--- src/rtl/prog_loader.sv ---
// prog_loader: framed byte-stream boot loader. It writes the image into RAM and holds the CPU in reset until the checksum passes.
// Defining LOADER_TIMEOUT_EN adds an inter-byte timeout of TIMEOUT_CYC clocks while a frame is in progress.
module prog_loader #(
    parameter int ADDR_W      = 8,
    parameter int TIMEOUT_CYC = 1024
) (
    input  logic              clk,
    input  logic              reset,
    input  logic [7:0]        rx_data,
    input  logic              rx_valid,
    output logic              rx_ready,
    output logic [ADDR_W-1:0] mem_addr,
    output logic [7:0]        mem_wdata,
    output logic              mem_we,
    output logic              cpu_reset,
    output logic              load_done,
    output logic              load_err
);
    // state  | meaning
    // S_IDLE | waiting for the 0xA5 header; other bytes are dropped
    // S_LEN  | next byte is the data count (0 means 256)
    // S_ADDR | next byte is the start address
    // S_DATA | data bytes are written to RAM and summed
    // S_CSUM | next byte is compared with the running sum
    // S_RUN  | image verified, CPU released
    // S_ERR  | checksum or timeout failure, CPU held in reset
    typedef enum logic [2:0] {
        S_IDLE, S_LEN, S_ADDR, S_DATA, S_CSUM, S_RUN, S_ERR
    } state_t;

    localparam logic [7:0] HDR = 8'hA5;

    if (TIMEOUT_CYC < 1) begin : g_tmo_param_chk
        $error("prog_loader: TIMEOUT_CYC must be at least 1");
    end

    state_t            state_q;
    logic [8:0]        cnt_q;
    logic [ADDR_W-1:0] ptr_q;
    logic [7:0]        sum_q;
    logic              rx_ready_q;
    logic [ADDR_W-1:0] mem_addr_q;
    logic [7:0]        mem_wdata_q;
    logic              mem_we_q;
    logic              cpu_reset_q;
    logic              load_done_q;
    logic              load_err_q;
    logic              accept_d;
    logic              timeout_d;

    assign accept_d = rx_valid && rx_ready_q;

`ifdef LOADER_TIMEOUT_EN
    localparam int TW = $clog2(TIMEOUT_CYC + 1);
    logic [TW-1:0] tmo_q;
    logic          in_frame_d;

    assign in_frame_d = state_q inside {S_LEN, S_ADDR, S_DATA, S_CSUM};

    // Down-counter reloaded by every accepted byte; terminal count means TIMEOUT_CYC idle cycles.
    always_ff @(posedge clk or negedge reset) begin
        if (!reset) begin
            tmo_q <= TW'(TIMEOUT_CYC - 1);
        end else if (accept_d || !in_frame_d) begin
            tmo_q <= TW'(TIMEOUT_CYC - 1);
        end else if (tmo_q != '0) begin
            tmo_q <= tmo_q - TW'(1);
        end
    end

    assign timeout_d = in_frame_d && !accept_d && (tmo_q == '0);
`else
    assign timeout_d = 1'b0;
`endif

    always_ff @(posedge clk or negedge reset) begin
        if (!reset) begin
            state_q     <= S_IDLE;
            cnt_q       <= '0;
            ptr_q       <= '0;
            sum_q       <= '0;
            rx_ready_q  <= 1'b0;
            mem_addr_q  <= '0;
            mem_wdata_q <= '0;
            mem_we_q    <= 1'b0;
            cpu_reset_q <= 1'b1;
            load_done_q <= 1'b0;
            load_err_q  <= 1'b0;
        end else begin
            rx_ready_q <= 1'b1;
            mem_we_q   <= 1'b0;
            if (timeout_d) begin
                state_q    <= S_ERR;
                load_err_q <= 1'b1;
            end else if (accept_d) begin
                case (state_q)
                    S_IDLE: begin
                        if (rx_data == HDR) state_q <= S_LEN;
                    end
                    S_LEN: begin
                        cnt_q   <= (rx_data == 8'h00) ? 9'd256 : {1'b0, rx_data};
                        state_q <= S_ADDR;
                    end
                    S_ADDR: begin
                        ptr_q   <= rx_data[ADDR_W-1:0];
                        sum_q   <= '0;
                        state_q <= S_DATA;
                    end
                    S_DATA: begin
                        mem_we_q    <= 1'b1;
                        mem_addr_q  <= ptr_q;
                        mem_wdata_q <= rx_data;
                        ptr_q       <= ptr_q + ADDR_W'(1);
                        sum_q       <= sum_q + rx_data;
                        cnt_q       <= cnt_q - 9'd1;
                        if (cnt_q == 9'd1) state_q <= S_CSUM;
                    end
                    S_CSUM: begin
                        if (rx_data == sum_q) begin
                            state_q     <= S_RUN;
                            cpu_reset_q <= 1'b0;
                            load_done_q <= 1'b1;
                        end else begin
                            state_q    <= S_ERR;
                            load_err_q <= 1'b1;
                        end
                    end
                    S_RUN: begin
                        if (rx_data == HDR) begin
                            state_q     <= S_LEN;
                            cpu_reset_q <= 1'b1;
                            load_done_q <= 1'b0;
                        end
                    end
                    S_ERR: begin
                        if (rx_data == HDR) begin
                            state_q    <= S_LEN;
                            load_err_q <= 1'b0;
                        end
                    end
                    default: state_q <= S_IDLE;
                endcase
            end
        end
    end

    assign rx_ready  = rx_ready_q;
    assign mem_addr  = mem_addr_q;
    assign mem_wdata = mem_wdata_q;
    assign mem_we    = mem_we_q;
    assign cpu_reset = cpu_reset_q;
    assign load_done = load_done_q;
    assign load_err  = load_err_q;

endmodule

--- config.mk ---
export PLATFORM = asap7
export DESIGN_NAME = prog_loader
export DESIGN_NICKNAME = d
export VERILOG_FILES = /design/src/rtl/prog_loader.sv
export SDC_FILE = /design/constraint.sdc
export NUM_CORES = 1
export LEC_CHECK = 0
export ABC_AREA = 1
export BUFFER_PORTS_ARGS = -buffer_cell BUFx2_ASAP7_75t_R
export CAP_MARGIN = 10
export CORE_MARGIN = 1
export CORE_UTILIZATION = 60
export CORNER = TC
export CTS_CLUSTER_SIZE = 24
export DETAILED_ROUTE_END_ITERATION = 16
export PLACE_DENSITY = 0.82
export SYNTH_ARGS = -nofsm -noshare
export SYNTH_HDL_FRONTEND = slang
export SYNTH_SLANG_ARGS = --single-unit
--- constraint.sdc ---
# times in ps, capacitances in fF
create_clock -name clk -period 495 [get_ports clk]
set_input_delay 49.5 -clock clk [delete_from_list [all_inputs] [get_ports clk]]
set_output_delay 49.5 -clock clk [all_outputs]
set_load 1 [all_outputs]
==> results.yml, run 1 <==
global_route:
  grt_pass1_wl_um: 1470
  grt_pass1_vias: 3229
  grt_usage_pct: 9.13
  globalRouteOverflowTotal: 0
  grt_start_max_net_pins: 50
routing:
  via_per_inst: 6.48
  postRouteAntennaNets: 0
  drc: 0
  drtPass1Iterations: 4
  drtIter0Drc: 118
  wl_per_cell_um: 1.69
  wl_um: 874
  vias: 3355
sta:
  fin_skew_ps: 8.30
  hold_violations: 0
  clock.fmax_ghz: 2.85
  slew-limit-headroom_pct: 30.4
  tightestPinTransition_ps: 223
  fin_crit_ps: 350
  rsz0062_at_grt: "no"
  setup_viol: 0
  slew_viol_final: 0
  fin_setup_tns_ps: 0
  min_period_over_period_pct: 70.8
  holdWs_ps: 8.40
cts:
  cts_buffers: 5
  post-cts-setup-buffer-count: 0
  clockBufferDepth: 2
  ctsHoldBuffers: 0
  tritoncts: "done"
  cts_root_buf: "BUFx2"
  clk_pin_slew_ps: 50
  cts.sinks: 49
  cts_resized: 0
  insertion_delay_ps: 60
  htree_levels: 2
power_and_ir_drop:
  combPwrFrac_pct: 53.7
  switching_share_pct: 45.9
  power_density_mw_per_mm2: 11000
  internal_power_w: 0.000326
  p_leak_nw: 35.7
  ir_drop_mv: 2.97
  power_frac_seq_pct: 37.2
  p_switching_w: 0.000276
  clkPwrFrac_pct: 9.0
floorplanning:
  row_count: 33
  initial_core_util_pct: 62.0
  die_w_um: 11.1
  die_y_um: 11.1
  die_area_sq_um: 124
  io_pins: 32
  core_sq_um: 80.8
logic_synthesis:
  ys_seq_area_share_pct: 37.1
  syn_area_per_cell_sq_um: 0.132
  ys.flop_type: "DFFASRHQNx1"
  ys_types: 35
  syn_inst: 381
  ys_ff_latch: 49
  async_flop_share_pct: 100
  yosys_warnings: 1
  synth_area_sq_um: 50.1
cells_and_area:
  area_delta_synth_final_pct: 9.37
  diodes: 0
  fin_nets: 463
  nFillCells: 449
  drive_above_1_share_pct: 21.5
  final_cell_count_no_fill: 518
  fin_util_pct: 67.8
flow_run:
  maxCapViolCount: 0
worst_hold_path:
  holdPathStages: 2
  min_path_type: "input port to flop"
placement:
  port_buffers: 31
  place_congestion: 0.577
  post-dp-hpwl_um: 672
  dp_cells: 510
critical_path:
  crit_path_top_delay_cell: "DFFASRHQNx1"
  crit_chain: "INVx2 -> NOR2x1 -> INVx1 -> NOR2x1 -> INVx2 -> AO21x1 -> OA22x2"
  crit_required_ps: 538
  reg2reg_depth: 7
  cpPeakStageDelay_ps: 90
  cp_max_fo: 14
  cp-start-kind: "flop"
  crit_arrival_ps: 393
  end_kind: "flop"
  worstSetupPathType: "flop to flop"
run_status:
  status: "finished clean"
-- worst max-delay path: cells and delay by family (launching register included) --
family / cells / cell delay (ps)
flops: 1 / 90
buf+inv: 3 / 108
compound gates: 2 / 47
simple gates: 2 / 86
-- layout make-up --
type	count	area (sq um)	area share, %
Clock buffer	5	0.365	0.665
Multi-Input combinational cell	247	26.0	47.3
Tap cell	66	1.92	3.51
Tie cell	50	2.19	3.99
Clock inverter	3	0.262	0.479
Sequential cell	49	18.6	33.9
Timing Repair Buffer	31	2.26	4.12
Inverter	67	3.30	6.01
-- path summary, 6_finish.rpt --
check                           start           to  slack [ps]
max                        state_q[2]     ptr_q[3]         145
min                          rx_valid  mem_addr[0]           8
max reg2reg                state_q[2]     ptr_q[3]         145
min reg2reg                  cnt_q[3]     cnt_q[3]          53
max in group asynchronous       reset    cpu_reset         387
min in group asynchronous       reset   state_q[2]          30
-- power groups by stage --
stage,combinational (W),sequential [W],clock [W]
5_1_grt,0.000340,0.000229,0.0000580
4_1_cts,0.000324,0.000224,0.0000547
2_1_floorplan,0.000294,0.000220,0
3_3_place_gp,0.000318,0.000227,0
6_report,0.000323,0.000224,0.0000542
3_5_place_dp,0.000322,0.000229,0
-- per-stage QoR --
step / setup WS, ps / power [W] / area [sq um]
detailed placement: 152 / 0.000551 / 54.2
global placement: 156 / 0.000545 / 54.2
CTS: 148 / 0.000603 / 54.8
global route: 133 / 0.000627 / 54.8
floorplan: 230 / 0.000514 / 52.3
finish: 145 / 0.000602 / 54.8
-- layer usage --
layer  track usage, %  vias to the layer above  share of wire [%]  wire length, um
M1                  -                     1307                  -                -
M2               20.1                     1836                 35              306
M3               20.2                      187                 53              464
M4               2.02                       25                9.7               85
M5               1.73                        0                2.2               19
M6                  0                        0                  0                0
M7                  0                        -                  0                0
-- state kept, by name, indices dropped and copies added, names as in the netlist --
register,count
cnt_q,9
cpu_reset,1
load_done,1
load_err,1
mem_addr,8
mem_wdata,8
mem_we,1
ptr_q,8
rx_ready,1
state_q,3
sum_q,8
-- cell usage in the layout (no fill, tap or decap), types with 2 or more instances in the layout --
| master | instances |
|---|---|
| AND2x2 | 19 |
| AND3x1 | 22 |
| AND4x1 | 3 |
| AO21x1 | 27 |
| AO32x1 | 3 |
| AOI21x1 | 18 |
| AOI22x1 | 2 |
| BUFx2 | 36 |
| DFFASRHQNx1 | 49 |
| INVx1 | 56 |
| INVx2 | 3 |
| INVx3 | 4 |
| INVx4 | 5 |
| INVx5 | 2 |
| NAND2x1 | 29 |
| NAND2x2 | 4 |
| NAND3x1 | 5 |
| NOR2x1 | 36 |
| NOR3x1 | 3 |
| OA21x2 | 9 |
| OAI21x1 | 39 |
| OAI22x1 | 5 |
| OR3x1 | 6 |
| TIEHIx1 | 50 |
| XNOR2x2 | 5 |
| XOR2x2 | 6 |
-- cell families after synthesis --
| logic type | Yosys count | share of synthesized area [%] |
|---|---|---|
| and+or+nand+nor | 128 | 24.2 |
| buffers and inverters | 84 | 11.1 |
| other | 1 | 0.0873 |
| DFF | 49 | 37.1 |
| xor gates and xnor gates | 12 | 3.87 |
| AOI/OAI and AO/OA | 106 | 23.3 |
| adders and majority gates | 1 | 0.407 |
-- Yosys cell counts (5+ instances only) --
master / instances / share of area [%]
OAI21x1: 39 / 9.1
NAND3x1: 5 / 1.6
AO21x1: 27 / 4.7
XNOR2x2: 5 / 1.6
BUFx6f: 8 / 2.3
OA21x2: 9 / 1.8
AND3x1: 22 / 3.8
AOI21x1: 18 / 4.2
OR3x1: 6 / 1.0
OAI22x1: 5 / 1.5
AND2x2: 19 / 3.3
XOR2x2: 6 / 1.9
NAND2x1: 29 / 5.1
INVx1: 56 / 4.9
NOR2x1: 36 / 6.3
DFFASRHQNx1: 49 / 37
(Power assumes the default switching activity.)
==> run 2: changes to the inputs <==
--- a/config.mk
+++ b/config.mk
@@ -9,11 +9,11 @@
 export BUFFER_PORTS_ARGS = -buffer_cell BUFx2_ASAP7_75t_R
 export CAP_MARGIN = 10
 export CORE_MARGIN = 1
-export CORE_UTILIZATION = 60
+export CORE_UTILIZATION = 55
 export CORNER = TC
 export CTS_CLUSTER_SIZE = 24
 export DETAILED_ROUTE_END_ITERATION = 16
-export PLACE_DENSITY = 0.82
+export PLACE_DENSITY = 0.79
 export SYNTH_ARGS = -nofsm -noshare
 export SYNTH_HDL_FRONTEND = slang
 export SYNTH_SLANG_ARGS = --single-unit
==> constraint.sdc (replaced) <==
# times in ps, capacitances in fF
create_clock -name clk -period 300 [get_ports clk]
set_input_delay 30 -clock clk [delete_from_list [all_inputs] [get_ports clk]]
set_output_delay 30 -clock clk [all_outputs]
set_load 1 [all_outputs]
==> run 2 against run 1 <==
Effect of this change: maximum frequency increased by 24%; sequential share of layout area decreased by 1.1 points; register-to-register slack got worse by 130 ps; routed wire length grew 2.6%; non-clock buffer count up 17; hold slack got worse by 5.0 ps; cell area grew 3.3%; combinational power up 73%; sequential power up 60%; total power up 68%; critical path type unchanged; critical endpoint is now mem_addr[4]; largest cell class unchanged.
==> results.yml, run 2 (same netlist as run 1, synthesis figures left out) <==
critical_path:
  cp-start-kind: "flop"
  cp_max_fo: 19
  end_kind: "flop"
  worstSetupPathType: "flop to flop"
  crit_arrival_ps: 329
  crit_required_ps: 346
sta:
  fin_crit_ps: 283
  hold_violations: 0
  finalWorstSetupSlack_ps: 16.7
  clock.fmax_ghz: 3.53
  fin_setup_tns_ps: 0
  tightestPinTransition_ps: 97.3
  fin_skew_ps: 7.29
  slew_viol_final: 0
  min_period_over_period_pct: 94.4
  setup_viol: 0
  slew-limit-headroom_pct: 69.6
  rsz0062_at_grt: "no"
flow_run:
  maxCapViolCount: 0
cells_and_area:
  layout_common_cells: "56 x INVx1, 50 x TIEHIx1, 49 x DFFASRHQNx1"
  fin_nets: 480
  nFillCells: 503
  largest_reg_flops: 9
  fin_util_pct: 63.1
  largest-register: "cnt_q"
  diodes: 0
  drive_above_1_share_pct: 24.3
  mostFrequentLayoutCell: "INVx1"
  area_delta_synth_final_pct: 13.0
routing:
  drc: 0
  via_per_inst: 6.36
  postRouteAntennaNets: 0
  vias: 3428
  wl_um: 897
  wl_per_cell_um: 1.66
  drtIter0Drc: 87
  drtPass1Iterations: 4
global_route:
  grt_usage_pct: 8.41
  globalRouteOverflowTotal: 0
  grt_pass1_wl_um: 1480
  grt_pass1_vias: 3206
  grt_start_max_net_pins: 28
power_and_ir_drop:
  power_density_mw_per_mm2: 17900
  p_leak_nw: 37.7
  ir_drop_mv: 4.24
cts:
  clockBufferDepth: 2
  htree_levels: 2
  cts_root_buf: "BUFx2"
  cts_buffers: 5
  cts.sinks: 49
  tritoncts: "done"
  insertion_delay_ps: 60
  clk_pin_slew_ps: 52
placement:
  place_congestion: 0.555
  port_buffers: 31
  post-dp-hpwl_um: 683
  place_ws_ps: 22.8
floorplanning:
  die_y_um: 11.5
  die_w_um: 11.5
  row_count: 35
  die_area_sq_um: 133
  initial_core_util_pct: 55.8
  core_sq_um: 89.8
  io_pins: 32
run_status:
  status: "finished clean"
worst_hold_path:
  min_path_type: "input port to flop"
[run 2: report_power, final]
group | internal (W) | total [W] | switching (W)
combinational | 0.000238 | 0.000559 | 0.000322
sequential | 0.000290 | 0.000359 | 0.0000692
clock | 0.0000239 | 0.0000947 | 0.0000708
total | 0.000552 | 0.00101 | 0.000462
[run 2: per-stage QoR]
step | hold WS (ps) | instances | cell area (sq um) | total power [W]
global placement | 51.1 | 523 | 55.2 | 0.000915
global route | 0.347 | 539 | 56.6 | 0.00106
detailed placement | 51.8 | 523 | 55.2 | 0.000924
finish | 3.43 | 539 | 56.6 | 0.00101
CTS | 2.37 | 539 | 56.6 | 0.00102
floorplan | 3.33 | 430 | 52.3 | 0.000849
[run 2: cell type report]
cell class | count | area (sq um) | share of cell area (%)
clock buffers | 5 | 0.365 | 0.644
clock inverters | 3 | 0.525 | 0.927
inverters | 67 | 3.30 | 5.82
multi-input cells | 247 | 26.0 | 45.8
flip-flops and latches | 49 | 18.6 | 32.8
well taps | 70 | 2.04 | 3.60
tie cells | 50 | 2.19 | 3.86
repair buffers | 48 | 3.69 | 6.51
[run 2: worst paths after layout]
kind                            start          end  slack [ps]  depth (start not counted)
max                        state_q[0]  mem_addr[4]          17                          7
min                        rx_data[6]     ptr_q[6]           3                          3
max reg2reg                state_q[0]  mem_addr[4]          17                          7
min reg2reg                  cnt_q[3]     cnt_q[3]          54                          1
max in group asynchronous       reset    load_done         218                          5
min in group asynchronous       reset    cpu_reset           5                          4
[run 2: critical path: stages (launching register included)]
cell and delay, ps:
DFFASRHQNx1 88, INVx3 28, NAND2x2 16, NOR2x2 21, AND2x2 49, INVx5 28, NOR2x1 15, AO21x1 18
[run 2: routing by layer]
metal	vias to the layer above	GRT usage (%)	wire length [um]
M1	1340	-	-
M6	0	0	0
M7	-	0	0
M2	1884	18.7	311
M5	0	1.23	14
M4	20	2.11	97
M3	184	18.6	473
[run 2: repair_timing]
action	in CTS	in global routing
resized for setup	0	0
hold buffers	8	0
endpoints found under the setup margin	0	0
setup buffers	0	0
hold endpoints to repair	26	0
==> run 3: changes to the inputs <==
--- a/config.mk
+++ b/config.mk
@@ -9,11 +9,12 @@
 export BUFFER_PORTS_ARGS = -buffer_cell BUFx2_ASAP7_75t_R
 export CAP_MARGIN = 10
 export CORE_MARGIN = 1
-export CORE_UTILIZATION = 55
+export CORE_UTILIZATION = 60
 export CORNER = TC
 export CTS_CLUSTER_SIZE = 24
 export DETAILED_ROUTE_END_ITERATION = 16
-export PLACE_DENSITY = 0.79
+export HOLD_SLACK_MARGIN = 12.0
+export PLACE_DENSITY = 0.82
 export SYNTH_ARGS = -nofsm -noshare
 export SYNTH_HDL_FRONTEND = slang
 export SYNTH_SLANG_ARGS = --single-unit
==> constraint.sdc (replaced) <==
# times in ps, capacitances in fF
create_clock -name clk -period 270 [get_ports clk]
set_input_delay 40.5 -clock clk [delete_from_list [all_inputs] [get_ports clk]]
set_output_delay 40.5 -clock clk [all_outputs]
set_load 1 [all_outputs]
==> run 3 against run 2 <==
Effect of this change: non-clock buffer count increased by 18; flip-flop and latch count is the same; critical path depth unchanged; clock skew fell by 0.74 ps; largest cell class unchanged; core utilization up 8.8 points; register-to-register slack worse by 8 ps; combinational power increased by 20%.
==> results.yml, run 3 (same netlist as run 1, synthesis figures left out) <==
run_status:
  status: "finished clean"
routing:
  drtIter0Drc: 103
  vias: 3497
  via_per_inst: 6.32
  drc: 0
  wl_per_cell_um: 1.67
  postRouteAntennaNets: 0
  drtPass1Iterations: 3
  wl_um: 921
cts:
  tritoncts: "done"
  insertion_delay_ps: 58
  clk_pin_slew_ps: 46
  cts.sinks: 49
  clockBufferDepth: 2
  htree_levels: 2
  cts_root_buf: "BUFx2"
  cts_buffers: 5
sta:
  slew-limit-headroom_pct: 68.3
  holdWs_ps: 20.9
  rsz0062_at_grt: "no"
  fin_crit_ps: 261
  fin_skew_ps: 6.56
  hold_violations: 0
  min_period_over_period_pct: 96.6
  setup_viol: 0
  tightestPinTransition_ps: 101
  clock.fmax_ghz: 3.83
  slew_viol_final: 0
  fin_setup_tns_ps: 0
cells_and_area:
  multi_input_area_sq_um: 26.0
  largest_reg_flops: 9
  nFillCells: 442
  drive_above_1_share_pct: 27.3
  fin_nets: 498
  area_delta_synth_final_pct: 15.9
  layout_common_cells: "55 x INVx1, 50 x TIEHIx1, 49 x DFFASRHQNx1"
  diodes: 0
  final_cell_count_no_fill: 553
  fin_util_pct: 71.8
  seqCellArea_sq_um: 18.6
  largest-register: "cnt_q"
  mostFrequentLayoutCell: "INVx1"
critical_path:
  cpPeakStageDelay_ps: 76
  crit_arrival_ps: 301
  end_kind: "flop"
  worstSetupPathType: "flop to flop"
  crit_chain: "INVx4 -> NAND2x2 -> INVx3 -> AND3x1 -> INVx4 -> OR3x1 -> NAND2x1"
  cp_max_fo: 9
  crit_path_top_delay_cell: "DFFASRHQNx1"
  cp-start-kind: "flop"
  crit_required_ps: 310
  crit_start: "rx_ready"
  cpMostUsedCell: "INVx4"
  r2r-start: "rx_ready"
placement:
  dp_cells: 535
  port_buffers: 31
  post-dp-hpwl_um: 729
  place_congestion: 0.551
global_route:
  grt_pass1_wl_um: 1550
  grt_start_max_net_pins: 27
  grt_usage_pct: 9.62
  globalRouteOverflowTotal: 0
  grt_pass1_vias: 3392
floorplanning:
  row_count: 33
  initial_core_util_pct: 62.0
  die_area_sq_um: 124
  die_y_um: 11.1
  io_pins: 32
  die_w_um: 11.1
  core_sq_um: 80.8
power_and_ir_drop:
  power_density_mw_per_mm2: 20100
  ir_drop_mv: 5.04
  p_leak_nw: 40.5
flow_run:
  maxCapViolCount: 0
worst_hold_path:
  hold_path.startpoint: "rx_data[0]"
  min_path_type: "input port to flop"
==> run 3: changes by cell type in the layout (fill, tap and decap cells not counted) <==
| cell | delta |
|---|---|
| BUFx10 | +1 |
| BUFx6f | +2 |
| BUFx2 | -1 |
| INVx5 | +1 |
| CKINVDCx6p67 | -1 |
| INVx1 | -1 |
| INVx3 | +2 |
| INVx2 | +1 |
| INVx4 | -3 |
| BUFx3 | +17 |
==> run 3: worst paths after layout <==
kind / depth (start not counted) / slack, ps / to
min in group asynchronous: 5 / 29 / cpu_reset
max in group asynchronous: 5 / 181 / mem_addr[7]
min reg2reg: 1 / 54 / cnt_q[3]
max reg2reg: 7 / 9 / cnt_q[6]
min: 3 / 21 / mem_wdata[0]
max: 7 / 9 / cnt_q[6]
==> run 3: power breakdown <==
part / switching, W / leakage, nW / internal, W / total (W)
clock network: 0.0000700 / 0.801 / 0.0000377 / 0.000108
logic: 0.000378 / 31.6 / 0.000294 / 0.000672
registers: 0.0000668 / 8.06 / 0.000322 / 0.000389
==> run 3: final cells by class <==
cell class	instances	share of cell area, %
timing repair buffer	66	9.29
tie	50	3.77
clock inverter	2	0.251
clock buffer	6	0.979
sequential	49	32.0
multi-input combinational	247	44.7
inverter	67	5.72
tap	66	3.31
==> run 3: routing by layer <==
metal,routed length (um),track usage [%],vias to the layer above
M3,489,21.1,178
M6,0,0,0
M4,88,2.12,22
M1,-,-,1376
M2,319,21.2,1921
M5,24,2.00,0
M7,0,0,-
==> run 3: critical path, delay by kind of cell, from the launching register on <==
kind,cells,cell delay [ps]
buffers and inverters,3,44
flip-flops,1,76
AND/OR/NAND/NOR,4,120
==> run 3: stage by stage <==
step	setup WS (ps)	cell area, sq um	power [W]
floorplan	5.50	52.3	0.000943
global placement	15.8	56.6	0.00105
detailed placement	10.3	56.6	0.00106
CTS	3.97	57.8	0.00116
global route	1.15	58.1	0.00122
finish	9.11	58.1	0.00117
==> run 3: timing repair <==
| action | in CTS | in global routing |
|---|---|---|
| hold endpoints to repair | 25 | 0 |
| setup buffers | 0 | 3 |
| hold buffers | 7 | 0 |
| resized for setup | 0 | 2 |
| setup endpoints to repair | 0 | 8 |
